### config.mk
export PLATFORM = asap7
export DESIGN_NAME = latch_strobe_tx_flat
export DESIGN_NICKNAME = d
export VERILOG_FILES = /design/src/rtl/latch_strobe_tx_pkg.sv /design/src/rtl/latch_strobe_tx_if.sv /design/src/rtl/latch_strobe_tx_bit_phase_timer.sv /design/src/rtl/latch_strobe_tx.sv /design/src/flat_wrapper.sv
export SDC_FILE = /design/constraint.sdc
export NUM_CORES = 1
export LEC_CHECK = 0
export CAP_MARGIN = 20
export CORE_UTILIZATION = 54
export CORNER = BC
export DETAILED_ROUTE_END_ITERATION = 8
export DONT_BUFFER_PORTS = 1
export PLACE_DENSITY = 0.77
export SLEW_MARGIN = 20
export SYNTH_ARGS = -nofsm -noshare
export SYNTH_HDL_FRONTEND = slang
export SYNTH_SLANG_ARGS = --single-unit
### constraint.sdc
# times in ps, capacitances in fF
create_clock -name clk -period 150 [get_ports clk]
set_input_delay 7.5 -clock clk [delete_from_list [all_inputs] [get_ports clk]]
set_output_delay 7.5 -clock clk [all_outputs]
set_load 0.5 [all_outputs]
### src/rtl/latch_strobe_tx_pkg.sv
// latch_if_pkg: shared state type, default parameters and parameter legality check
package latch_if_pkg;
  typedef enum logic {IDLE, SHIFT} state_t;
  localparam int DEF_WIDTH = 8;
  localparam int DEF_BIT_CYCLES = 4;
  localparam int DEF_EN_START = 1;
  localparam int DEF_EN_LEN = 2;
  function automatic bit params_ok(int w, int bc, int es, int el);
    return w >= 1 && bc >= 3 && es >= 1 && el >= 1 && es + el <= bc - 1;
  endfunction
endpackage

### src/rtl/latch_strobe_tx_if.sv
// latch_strobe_tx_if: word handshake plus serial data/enable latch lines
interface latch_strobe_tx_if import latch_if_pkg::*; #(parameter int WIDTH = DEF_WIDTH);
  logic [WIDTH-1:0] in_data;
  logic in_valid;
  logic in_ready;
  logic d_out;
  logic en_out;
  logic busy;
  logic done;
  modport master (output in_data, in_valid, input in_ready, d_out, en_out, busy, done);
  modport slave (input in_data, in_valid, output in_ready, d_out, en_out, busy, done);
endinterface

### src/rtl/latch_strobe_tx_bit_phase_timer.sv
// bit_phase_timer: cycle-within-bit counter producing bit_end and a registered enable window
module bit_phase_timer import latch_if_pkg::*; #(
  parameter int BIT_CYCLES = DEF_BIT_CYCLES,
  parameter int EN_START = DEF_EN_START,
  parameter int EN_LEN = DEF_EN_LEN
) (
  input  logic clk,
  input  logic rst_n,
  input  logic clear,
  input  logic run,
  output logic bit_end,
  output logic en_window
);
  localparam int CW = $clog2(BIT_CYCLES);
  logic [CW-1:0] cyc, cyc_nxt;
  assign bit_end = cyc == CW'(BIT_CYCLES - 1);
  assign cyc_nxt = (clear || bit_end) ? '0 : cyc + 1'b1;
  // window is decoded from the next count so en_window lines up with cyc as a flop
  always_ff @(posedge clk or negedge rst_n)
    if (!rst_n) begin
      cyc <= '0;
      en_window <= 1'b0;
    end else if (clear || run) begin
      cyc <= cyc_nxt;
      en_window <= int'(cyc_nxt) >= EN_START && int'(cyc_nxt) < EN_START + EN_LEN;
    end else begin
      cyc <= '0;
      en_window <= 1'b0;
    end
endmodule

### src/rtl/latch_strobe_tx.sv
// latch_strobe_tx: serialises words MSB-first with a mid-bit latch-enable strobe
module latch_strobe_tx import latch_if_pkg::*; #(
  parameter int WIDTH = DEF_WIDTH,
  parameter int BIT_CYCLES = DEF_BIT_CYCLES,
  parameter int EN_START = DEF_EN_START,
  parameter int EN_LEN = DEF_EN_LEN
) (
  input logic clk,
  input logic rst_n,
  latch_strobe_tx_if.slave bus
);
  localparam int BW = $clog2(WIDTH + 1);
  if (!params_ok(WIDTH, BIT_CYCLES, EN_START, EN_LEN)) begin : g_bad_params
    $error("latch_strobe_tx: illegal WIDTH/BIT_CYCLES/EN_START/EN_LEN");
  end
  state_t state;
  logic [WIDTH-1:0] sr, sr_shl;
  logic [BW-1:0] bit_cnt;
  logic accept, bit_end, en_window;
  assign accept = state == IDLE && bus.in_valid;
  assign sr_shl = sr << 1;
  assign bus.in_ready = state == IDLE;
  assign bus.en_out = en_window;
  bit_phase_timer #(.BIT_CYCLES(BIT_CYCLES), .EN_START(EN_START), .EN_LEN(EN_LEN)) u_timer (
    .clk(clk),
    .rst_n(rst_n),
    .clear(accept),
    .run(state == SHIFT),
    .bit_end(bit_end),
    .en_window(en_window)
  );
  // d_out only moves on a bit boundary, where the enable window is guaranteed closed
  always_ff @(posedge clk or negedge rst_n)
    if (!rst_n) begin
      state <= IDLE;
      sr <= '0;
      bit_cnt <= '0;
      bus.d_out <= 1'b0;
      bus.busy <= 1'b0;
      bus.done <= 1'b0;
    end else begin
      bus.done <= 1'b0;
      if (accept) begin
        state <= SHIFT;
        sr <= bus.in_data;
        bit_cnt <= '0;
        bus.d_out <= bus.in_data[WIDTH-1];
        bus.busy <= 1'b1;
      end else if (state == SHIFT && bit_end) begin
        sr <= sr_shl;
        bit_cnt <= bit_cnt + 1'b1;
        if (bit_cnt == BW'(WIDTH - 1)) begin
          state <= IDLE;
          bus.d_out <= 1'b0;
          bus.busy <= 1'b0;
          bus.done <= 1'b1;
        end else
          bus.d_out <= sr_shl[WIDTH-1];
      end
    end
endmodule

### src/flat_wrapper.sv
// flat-port wrapper written by rule: the top's interface ports become plain ports
module latch_strobe_tx_flat import latch_if_pkg::*;
#(
  parameter int WIDTH = DEF_WIDTH,
  parameter int BIT_CYCLES = DEF_BIT_CYCLES,
  parameter int EN_START = DEF_EN_START,
  parameter int EN_LEN = DEF_EN_LEN
)
  (clk, rst_n, bus_in_data, bus_in_valid, bus_in_ready, bus_d_out, bus_en_out, bus_busy, bus_done);
  latch_strobe_tx_if #(.WIDTH(WIDTH)) bus_i ();
  input logic clk;
  input logic rst_n;
  input wire logic [$bits(bus_i.in_data)-1:0] bus_in_data;
  input wire logic [$bits(bus_i.in_valid)-1:0] bus_in_valid;
  output wire logic [$bits(bus_i.in_ready)-1:0] bus_in_ready;
  output wire logic [$bits(bus_i.d_out)-1:0] bus_d_out;
  output wire logic [$bits(bus_i.en_out)-1:0] bus_en_out;
  output wire logic [$bits(bus_i.busy)-1:0] bus_busy;
  output wire logic [$bits(bus_i.done)-1:0] bus_done;
  assign bus_i.in_data = bus_in_data;
  assign bus_i.in_valid = bus_in_valid;
  assign bus_in_ready = bus_i.in_ready;
  assign bus_d_out = bus_i.d_out;
  assign bus_en_out = bus_i.en_out;
  assign bus_busy = bus_i.busy;
  assign bus_done = bus_i.done;
  latch_strobe_tx #(.WIDTH(WIDTH), .BIT_CYCLES(BIT_CYCLES), .EN_START(EN_START), .EN_LEN(EN_LEN)) u_core (.clk(clk), .rst_n(rst_n), .bus(bus_i));
endmodule
## After elaboration in Yosys (flattened, before gate mapping)

Index checks and enable logic that the tools add are counted.

| operators by class | value |
|---|---|
| $add $sub $neg | 2 |
| $mul | 0 |
| divide/modulo/power cells | 0 |
| order comparisons | 2 |
| equal/unequal tests | 2 |
| shifts and indexed selects | 0 |
| multiplexer cells | 16 |
| bitwise operators | 1 |
| reductions and logical operators | 8 |

Operators with widths:

| kind | count |
|---|---|
| $mux 7 | 2 |
| $mux 1 | 10 |
| $mux 4 | 2 |
| $add 4x1->4 const B | 1 |
| $eq 4x3->1 const B | 1 |
| $mux 2 | 2 |
| $reduce_bool 2->1 | 2 |
| $logic_and 1x1->1 | 3 |
| $add 2x1->2 const B | 1 |
| $eq 2x2->1 const B | 1 |
| $ge 2x1->1 const B | 1 |
| $logic_or 1x1->1 | 2 |
| $lt 2x2->1 const B | 1 |
| $reduce_and 2->1 | 1 |
| $not 1->1 | 1 |

| storage, ports and cells | value |
|---|---|
| flip-flop bits (word level) | 17 |
| latch bits | 0 |
| bits in writable memories | 0 |
| memory bits (read-only) | 0 |
| input bits | 11 |
| output and inout port bits | 5 |
| logic and storage cells | 38 |
| memories | 0 |

## Depth between registers and ports, before layout

Gate-level depths: netlist of run 1.

| depth | value |
|---|---|
| depth in word-level cells | 7 |
| depth in mapped cells | 5 |
| depth with buffers taken out | 3 |

## Modules after synthesis

A second synthesis of run 1 with hierarchy kept.

| second synthesis, totals | value |
|---|---|
| cells, all modules | 79 |
| area, all modules | 12.583 µm² |

Modules (own cells, without submodules):

| module | times used | cells an instance | area an instance (µm²) | seq. area each (µm²) |
|---|---|---|---|---|
| latch_strobe_tx | 1 | 68 | 10.775 | 5.307 |
| bit_phase_timer | 1 | 11 | 1.808 | 1.137 |

## Worst setup path after synthesis of run 1

Ideal clock, no wire load.

| timing | value |
|---|---|
| path kind | reg-to-reg |
| from | register u_core.bus.busy (netlist name) |
| to | register u_core.bus.done (netlist name) |
| library setup time | 14.8 ps |
| arrival | 135.6 ps |
| data required time | 135.2 ps |
| path slack | -0.4 ps |
| cell stages (with the launch flop) | 5 |
| path buffers | 1 |
| path through | DFFASRHQNx1 BUFx6f OR5x1 OR3x2 INVx1 |

## Final worst setup path of run 1

| timing | value |
|---|---|
| from | register u_core.u_timer.cyc[1] |
| to | register u_core.bus.done (netlist name) |

| between the ends | value |
|---|---|
| cells in the longest elaborated chain, start to end | 4 |

RTL lines:

| what | line | RTL |
|---|---|---|
| start, declared | latch_strobe_tx_bit_phase_timer.sv:15 | `logic [CW-1:0] cyc, cyc_nxt;` |
| start signal, assigned | latch_strobe_tx_bit_phase_timer.sv:24 | `cyc <= cyc_nxt;` |
| $eq 2x2->1 | latch_strobe_tx_bit_phase_timer.sv:16 | `assign bit_end = cyc == CW'(BIT_CYCLES - 1);` |
| $logic_and 1x1->1 | latch_strobe_tx.sv:49 | `end else if (state == SHIFT && bit_end) begin` |
| $mux 1 | latch_strobe_tx.sv:49 |  |
| $mux 1 | latch_strobe_tx.sv:43 | `if (accept) begin` |

No other way between the ends.
A chain may end at the register's enable or synchronous reset.

==> metrics, run 1 <==
outcome finished, violations left; failing checks setup timing; CP required 172 ps; all-layer global routing usage under 10%; CTS tree built; vias in the first global route just over 900; starting density of the core 55.9%; Die W 6.73 um; CP bufs+invs 1; Crit-path slowest cell DFFASRHQNx1; sequential area share after synthesis approximately 53%; DP HPWL 147 um; final hold vios 0; CP peak stage delay 59 ps; fmax 6.64 GHz; die span in y approximately 6.7 um; Cells after Synth 77; Pre-antenna DRT Iters 3; drt wl/cell between 1 and 1.5 um; H-tree lvl count 1; DIE AREA 45.2 um2; Layout area overhead 36.3%; DP Cell Count 132; gpl congestion between 0.4 and 0.5; ant diodes 0; CTS root buffer BUFx2; first-pass GRT wire length 366 um; worst-margin pin slew between 50 and 60 ps; worst setup path class register to register; pin count of the biggest net entering global routing 18; DP Area 14.1 um2; CTS Sinks 17; final setup fails 1; crit-path max FO 4; clk slew on worst S/H paths between 20 and 25 ps; Max rail drop VDD 16300 uV; mapped cell area 12.1 um2; Fin Setup TNS -0.555 ps; Syn. warnings 1; final wirelength 207 um; core area 21.6 um2; Clock Latency Late Sink roughly 32 ps; worst rel slew slack 83.5%; cell taking the most area after synthesis DFFASRHQNx1; static leakage just over 0.008 uW; Nets roughly 140; total grt overflow 0; Final period util 100%; crit path launch type register; largest delay contributor family on the critical path simple AND/OR/NAND/NOR gates; Util after Layout 76.2%; worst r2r path cells 3; Final ANT Viol Nets 0; Vias per Instance 5.43; CTS buffer count 3; Final WS setup -0.555 ps; max-slew violations 0; Max-Cap Viols 0; top cell type's share of synthesized area 53.4%; clock skew between 1.5 and 2 ps; DR vias 885; initial drt markers 4; Final Instance Area 16.4 um2; HP Class input port to asynchronous set/reset pin; CTS max path bufs 2; Mean Syn Cell Area 0.157 um2; share of cells above drive strength 1 45.0%; final worst path period need 151 ps; CP endpoint kind register; critical path depth in cells 3; site row count 17; Power Density slightly below 50000 mW/mm2; I/O pin total 16; CP Data Arrival Time 172 ps; worst hold margin 0.940 ps; critical-path cell list OR5x1 -> OR3x2 -> INVx1; buffers added on ports 0; #FFs+latches synth 17; Synth area leaders DFFASRHQNx1 53%, NAND2x1 5.8%, OA211x2 5.8%, AND2x2 5.1%, INVx1 4.4%; library cells used by synthesis 20; Finished Layout Cells 163; RSZ-0062 raised after global routing yes; DRC Markers 0
==> worst min-delay path: stages <==
cell and delay, ps:
BUFx2 10, BUFx2 11, BUFx2 29
==> report_power, final <==
group / internal, uW / switching [uW] / leakage (uW)
Sequential: 273 / 59.5 / 0.00201
Combinational: 230 / 155 / 0.00587
Clock: 35.7 / 52.3 / 0.000174
Total: 539 / 267 / 0.00805
==> synth_stat cells (all sizes together) <==
library cell,n
AND2,7
AND3,1
AO21,2
AO22,2
AO221,2
AO32,1
BUF,2
DFFASRHQN,17
INV,12
NAND2,8
NOR2,2
NOR3,1
OA21,3
OA211,6
OAI21,1
OR3,7
OR5,1
TIEHI,1
XOR2,1
==> cell type report <==
cell class,count,area (um2)
Sequential cell,17,6.44
Fill cell,105,5.13
Multi-Input combinational cell,45,4.75
Timing Repair Buffer,34,2.68
Tap cell,34,0.991
Tie cell,17,0.744
Inverter,12,0.525
Clock buffer,4,0.292
==> placed cells by master, fill, tap and decap left out <==
cell / instances
AND2x2: 7
AND3x1: 1
AO21x1: 2
AO221x1: 2
AO22x1: 2
AO32x1: 1
BUFx2: 28
BUFx3: 9
BUFx6f: 1
DFFASRHQNx1: 17
INVx1: 12
NAND2x1: 8
NOR2x1: 2
NOR3x2: 1
OA211x2: 6
OA21x2: 3
OAI21x1: 1
OR3x1: 5
OR3x2: 2
OR5x1: 1
TIEHIx1: 17
XOR2x2: 1
==> registers in the layout (all words and copies together) (netlist names) <==
name and count:
u_core.bus.d_out 1, u_core.sr 7, u_core.u_timer.en_window 1, u_core.bit_cnt 4, u_core.u_timer.cyc 2, u_core.bus.busy 1
u_core.bus.done 1
==> worst paths after layout <==
kind | startpoint | end | slack, ps
worst min-delay path | rst_n | u_core.bus.done | 0.9
max in group asynchronous | rst_n | u_core.sr[4] | 136
worst min register to register | u_core.bit_cnt[3] | u_core.bit_cnt[3] | 50
min in group clk | bus_in_data[7] | u_core.bus.d_out | 2
worst max-delay path | u_core.u_timer.cyc[1] | u_core.bus.done | -0.6
worst max register to register | u_core.u_timer.cyc[1] | u_core.bus.done | -0.6
==> metal layers <==
layer  up-vias  track usage (%)  part of all wire (%)  routed length (um)
M1         344                -                     -                   -
M2         482             13.4                    36                  74
M3          47             13.2                    52                 107
M4          12             2.24                   7.7                  16
M5           0             3.58                   4.8                  10
M6           0                0                     0                   0
M7           -                0                     0                   0
==> repair_timing <==
action                                  in CTS  in global routing
endpoints found under the hold margin       28                  0
resized for setup                            0                  0
setup buffers                                0                  3
endpoints found under the setup margin       0                  4
hold buffers                                24                  0
==> logic make-up after synthesis <==
group,Yosys count,synth area share (%)
other cells,1,0.363
simple gates,27,21.8
xor+xnor,1,1.33
compound gates,17,16.3
buf+inv,14,6.77
flops,17,53.4
==> through the flow <==
step	power (uW)	worst slack, ps
finish	806	-0.555
global route	831	-3.26
CTS	781	0.133
detailed placement	679	1.89
global placement	672	3.80
floorplan	636	0.0126
No activity file was read; power rests on OpenSTA's default activity.
==> inputs of run 2 (changes only) <==
Settings changed: CAP_MARGIN 20 to 40, CORE_UTILIZATION 54 to 35, PLACE_DENSITY 0.77 to 0.56.
==> run 2 against run 1 <==
  * The run still ends with setup timing unresolved
  * First-iteration DRC count rose to 7.5 times the previous value
  * Highest routed layer unchanged
  * Flip-flop and latch count unchanged
  * Largest cell class unchanged
  * Non-clock buffer count unchanged
  * Clock power about the same
  * Core utilization down 26 points
  * Critical endpoint unchanged
  * Final cell count up 4.9%
==> metrics, run 2 (synthesis gave the netlist of run 1 again) <==
outcome finished, violations left; failing checks setup timing; M3 wire length 105 um (-1.9%); DIE AREA 61.9 um2 (+37%); FF+latch area 6.44 um2 (unchanged); Max rail drop VDD 20800 uV (+28%); Fin Setup TNS -0.205 ps (+0.350 ps); worst-margin pin slew 52.0 ps (-0.848 ps); max reg flops 7 (unchanged); Final period util 100% (-0.23 points); most common cell after layout, fill and taps aside BUFx2; ant diodes 0 (unchanged); Nets 141 (unchanged); worst rel slew slack 83.7% (+0.27 points); DRC Markers 0 (unchanged); Power Density 48700 mW/mm2 (-0.68%); core area 33.1 um2 (+53%); multi-input logic area 4.75 um2 (unchanged); total grt overflow 0 (unchanged); CTS tree built; critical-path cell list OR5x1 -> OR3x2 -> INVx1; CP required 171 ps (about the same); M2 WL 83 um (+12%); CTS max path bufs 2 (unchanged); Die W 7.87 um (+17%); Sw Pwr 266 uW (-0.35%); Top reg by flops u_core.sr; most frequent cells in the layout 29 x BUFx2, 17 x DFFASRHQNx1, 17 x TIEHIx1; drt wl/cell 1.28 um (+0.85%); Flop pwr share 40.8% (-0.5 points); initial drt markers 30 (+26); share of cells above drive strength 1 45.0% (unchanged); Vias per Instance 5.05 (-6.9%); share of power burned in combinational logic 48.3% (+0.5 points); Clock Latency Late Sink 32 ps (about the same); CP endpoint kind register; H-tree lvl count 1 (unchanged); sw frac 32.8% (-0.33 points); CTS root buffer BUFx2; final hold vios 0 (unchanged); final setup fails 1 (unchanged); I/O pin total 16 (unchanged); final worst path period need 150 ps (-0.350 ps); HP Class input port to asynchronous set/reset pin; starting density of the core 36.5% (-19 points); die span in y 7.87 um (+17%); site row count 21 (+4); M4 wire length 14 um (-13%); crit path launch type register; crit-path max FO 4 (unchanged); CP Data Arrival Time 172 ps (about the same); buffers added on ports 0 (unchanged); DP Area 14.2 um2 (+0.41%); all-layer global routing usage 4.98% (-1.6 points); pin count of the biggest net entering global routing 18 (unchanged); Final Instance Area 16.7 um2 (+1.3%); Final ANT Viol Nets 0 (unchanged); CTS buffer count 3 (unchanged); first-pass GRT wire length 373 um (+1.9%); max-slew violations 0 (unchanged); Largest regs u_core.sr x7, u_core.bit_cnt x4, u_core.u_timer.cyc x2; fillers 192 (+83%); CTS Sinks 17 (unchanged); worst setup slack after placement 1.30 ps (-0.587 ps); CP bufs+invs 1 (unchanged); Max-Cap Viols 0 (unchanged); final wirelength 219 um (+5.8%); largest delay contributor family on the critical path simple AND/OR/NAND/NOR gates; CP peak stage delay 57 ps (about the same); Final WS setup -0.205 ps (+0.350 ps); vias in the first global route 846 (-6.6%); DP HPWL 148 um (+1.1%); clk slew on worst S/H paths 21 ps (about the same); total power draw 811 uW (+0.64%); Layout area overhead 38.1%; RSZ-0062 raised after global routing yes; Crit-path slowest cell DFFASRHQNx1; gpl congestion 0.464 (-3.4%); static leakage 0.00791 uW (-1.7%); Pint 545 uW (+1.1%); DR vias 864 (-2.4%); clock skew 1.95 ps (-0.0255 ps); worst setup path class register to register; worst hold margin 2.34 ps (+1.40 ps); Pre-antenna DRT Iters 3 (unchanged); Clk pwr share 10.9% (about the same); fmax 6.66 GHz (+0.23%)
[run 2: timing repair]
action / CTS / global route
endpoints found under the hold margin: 27 / 1
pin swaps: 0 / 5
hold buffers: 24 / 1
gates resized for setup: 0 / 0
endpoints found under the setup margin: 1 / 5
setup buffers: 1 / 3
[run 2: final cells by class]
class	instances	area share [%]
sequential	17	38.7
timing repair buffer	34	16.0
clock buffer	4	1.75
tie	17	4.47
inverter	12	3.15
tap	42	7.36
multi-input combinational	45	28.5
[run 2: layer usage]
layer / global-route usage (%) / vias to the layer above / share of wire, %
M7: 0 / - / 0
M6: 0 / 0 / 0
M5: 2.59 / 0 / 7.3
M4: 1.74 / 15 / 6.4
M3: 9.73 / 38 / 48
M2: 10.6 / 467 / 38
M1: - / 344 / -
[run 2: path summary, 6_finish.rpt]
check / startpoint / slack [ps] / depth (start not counted) / endpoint
worst max-delay path: u_core.u_timer.cyc[1] / -0.2 / 3 / u_core.bus.done
worst min-delay path: rst_n / 2 / 3 / u_core.sr[4]
worst max register to register: u_core.u_timer.cyc[1] / -0.2 / 3 / u_core.bus.done
worst min register to register: u_core.bit_cnt[3] / 49 / 2 / u_core.bit_cnt[3]
max in group asynchronous: rst_n / 136 / 3 / u_core.bus.busy
min in group clk: bus_in_data[4] / 4 / 3 / u_core.sr[4]
[run 2: through the flow]
| stage | cells | util [%] |
|---|---|---|
| floorplan | 93 | - |
| global placement | 138 | 42.9 |
| detailed placement | 138 | 42.9 |
| CTS | 167 | 49.3 |
| global route | 171 | 50.4 |
| finish | 171 | 50.4 |
[run 2: power groups by stage]
| stage | Combinational (uW) | Clock, uW | Sequential [uW] |
|---|---|---|---|
| 6_report | 391 | 88.3 | 331 |
| 5_1_grt | 410 | 96.6 | 336 |
| 4_1_cts | 365 | 91.1 | 331 |
| 3_5_place_dp | 338 | 0 | 337 |
| 3_3_place_gp | 335 | 0 | 336 |
| 2_1_floorplan | 297 | 0 | 339 |
[run 2: tightest hold or removal path: stages]
cell and delay (ps):
BUFx2 10, BUFx2 12, BUFx2 30
==> inputs of run 3 (changes only) <==
--- a/config.mk
+++ b/config.mk
@@ -12,3 +12,4 @@
 export DONT_BUFFER_PORTS = 1
-export PLACE_DENSITY = 0.56
+export PLACE_DENSITY = 0.61
+export SKIP_CTS_REPAIR_TIMING = 1
 export SLEW_MARGIN = 20
--- a/constraint.sdc
+++ b/constraint.sdc
@@ -4,2 +4,2 @@
 set_output_delay 7.5 -clock clk [all_outputs]
-set_load 0.5 [all_outputs]
+set_load 10 [all_outputs]
==> run 3 against run 2 <==
  * The run ends with hold timing, setup timing unresolved
  * Cell area increased by 4.0%
  * Core utilization increased by 2.0 points
  * Critical path depth increased by 2
  * Final cell count decreased by 0.58%
  * Clock skew increased by 0.53 ps
  * Setup slack got worse by 1.8 ps
  * First-iteration DRC count decreased by 3.3%
  * Sequential power about the same
  * Global-route usage decreased by 0.57 points
  * Largest cell class unchanged
==> metrics, run 3 (synthesis gave the netlist of run 1 again) <==
outcome finished, violations left; failing checks hold timing, setup timing; HP Class input port to register; worst rel slew slack 79.7% (-4.0 points); site row count 21 (unchanged); die span in y 7.87 um (unchanged); Final period util 101% (+1.2 points); final setup fails 6 (+5); crit path launch type register; vias in the first global route 706 (-17%); CTS buffer count 3 (unchanged); core area 33.1 um2 (unchanged); buffers added on ports 0 (unchanged); CP dominant cell by count BUFx6f; Die W 7.87 um (unchanged); DP Cell Count 141 (+2.2%); DRC Markers 0 (unchanged); starting density of the core 36.5% (unchanged); ant diodes 0 (unchanged); Max-Cap Viols 0 (unchanged); clock skew 2.48 ps (+0.529 ps); crit-path max FO 8 (+4); Vias per Instance 4.99 (-1.2%); worst setup path class register to register; Largest regs u_core.sr x7, u_core.bit_cnt x4, u_core.u_timer.cyc x2; max reg flops 7 (unchanged); Nets 140 (-0.71%); share of power burned in combinational logic 49.8% (+1.5 points); Top reg by flops u_core.sr; CTS tree built; RSZ-0062 raised after global routing yes; first-pass GRT wire length 316 um (-15%); I/O pin total 16 (unchanged); CTS Sinks 17 (unchanged); Clk pwr share 14.0% (+3.1 points); Sw Pwr 320 uW (+21%); CTS root buffer BUFx2; Final Instance Area 17.3 um2 (+4.0%); Util after Layout 52.4% (+2.0 points); Fin Setup TNS -4.25 ps (-4.04 ps); Final ANT Viol Nets 0 (unchanged); fmax 6.58 GHz (-1.2%); CP required 172 ps (about the same); DR vias 849 (-1.7%); CP peak stage delay 45 ps (-12 ps); Finished Layout Cells 170 (-0.58%); clk slew on worst S/H paths 22 ps (about the same); most common cell after layout, fill and taps aside BUFx2; worst hold margin -24.6 ps (-26.9 ps); total grt overflow 0 (unchanged); max-slew violations 0 (unchanged); all-layer global routing usage 4.41% (-0.57 points); DP Area 14.5 um2 (+2.3%); H-tree lvl count 1 (unchanged); static leakage 0.00952 uW (+20%); drt wl/cell 1.22 um (-4.9%); Pint 593 uW (+8.9%); CP endpoint kind register; CTS max path bufs 2 (unchanged); final hold vios 5 (+5); gpl congestion 0.474 (+2.3%); pin count of the biggest net entering global routing 18 (unchanged); CP bufs+invs 2 (+1); final wirelength 207 um (-5.5%); Clock Latency Late Sink 33 ps (about the same); sw frac 35.1% (+2.3 points); share of cells above drive strength 1 45.3% (+0.35 points); Layout area overhead 43.6%; Power Density 52800 mW/mm2 (+8.3%); initial drt markers 29 (-3.3%); final worst path period need 152 ps (+1.80 ps); Max rail drop VDD 24500 uV (+17%); Pre-antenna DRT Iters 2 (-1); worst-margin pin slew 64.8 ps (+12.8 ps); DIE AREA 61.9 um2 (unchanged); critical-path cell list BUFx6f -> BUFx6f -> NAND2x1 -> AND2x4 -> AO221x1; DP HPWL 147 um (-0.67%); Crit-path slowest cell DFFASRHQNx1; largest delay contributor family on the critical path flip-flops; CP Data Arrival Time 174 ps (+3 ps); Final WS setup -2.00 ps (-1.80 ps); most frequent cells in the layout 26 x BUFx2, 17 x DFFASRHQNx1, 17 x TIEHIx1; Flop pwr share 36.3% (-4.5 points)
[run 3: power by group through the flow]
stage          clock (uW)  sequential, uW  combinational (uW)
2_1_floorplan           0             343                 347
3_3_place_gp            0             336                 401
3_5_place_dp            0             337                 404
4_1_cts               130             332                 405
5_1_grt               135             338                 472
6_report              128             332                 455
[run 3: cell type report]
cell class,count,area (um2)
fillers,178,15.7
well taps,42,1.22
inverters,12,0.627
clock buffers,4,0.452
multi-input cells,45,4.81
flip-flops and latches,17,6.44
repair buffers,33,3.02
tie cells,17,0.744
[run 3: final timing paths]
kind / start / end / slack, ps / cells past startpoint
min: bus_in_valid / u_core.bus.busy / -25 / 1
min reg2reg: u_core.bus.d_out / u_core.bus.d_out / 50 / 2
max reg2reg: u_core.bus.busy / u_core.bit_cnt[1] / -2 / 5
min in group asynchronous: rst_n / u_core.bit_cnt[0] / 0.1 / 3
max in group asynchronous: rst_n / u_core.sr[5] / 136 / 3
max: u_core.bus.busy / u_core.bit_cnt[1] / -2 / 5
[run 3: per-layer routing]
| metal | routed length (um) | vias up | GRT usage, % |
|---|---|---|---|
| M7 | 0 | - | 0 |
| M6 | 0 | 0 | 0 |
| M5 | 18 | 0 | 3.67 |
| M4 | 12 | 15 | 1.67 |
| M3 | 99 | 38 | 7.71 |
| M2 | 76 | 454 | 9.09 |
| M1 | - | 342 | - |
[run 3: stage by stage]
step	power [uW]	setup WS, ps
2_1_floorplan	690	-33.6
3_3_place_gp	737	3.60
3_5_place_dp	741	1.97
4_1_cts	867	-23.9
5_1_grt	945	-4.96
6_report	914	-2.00
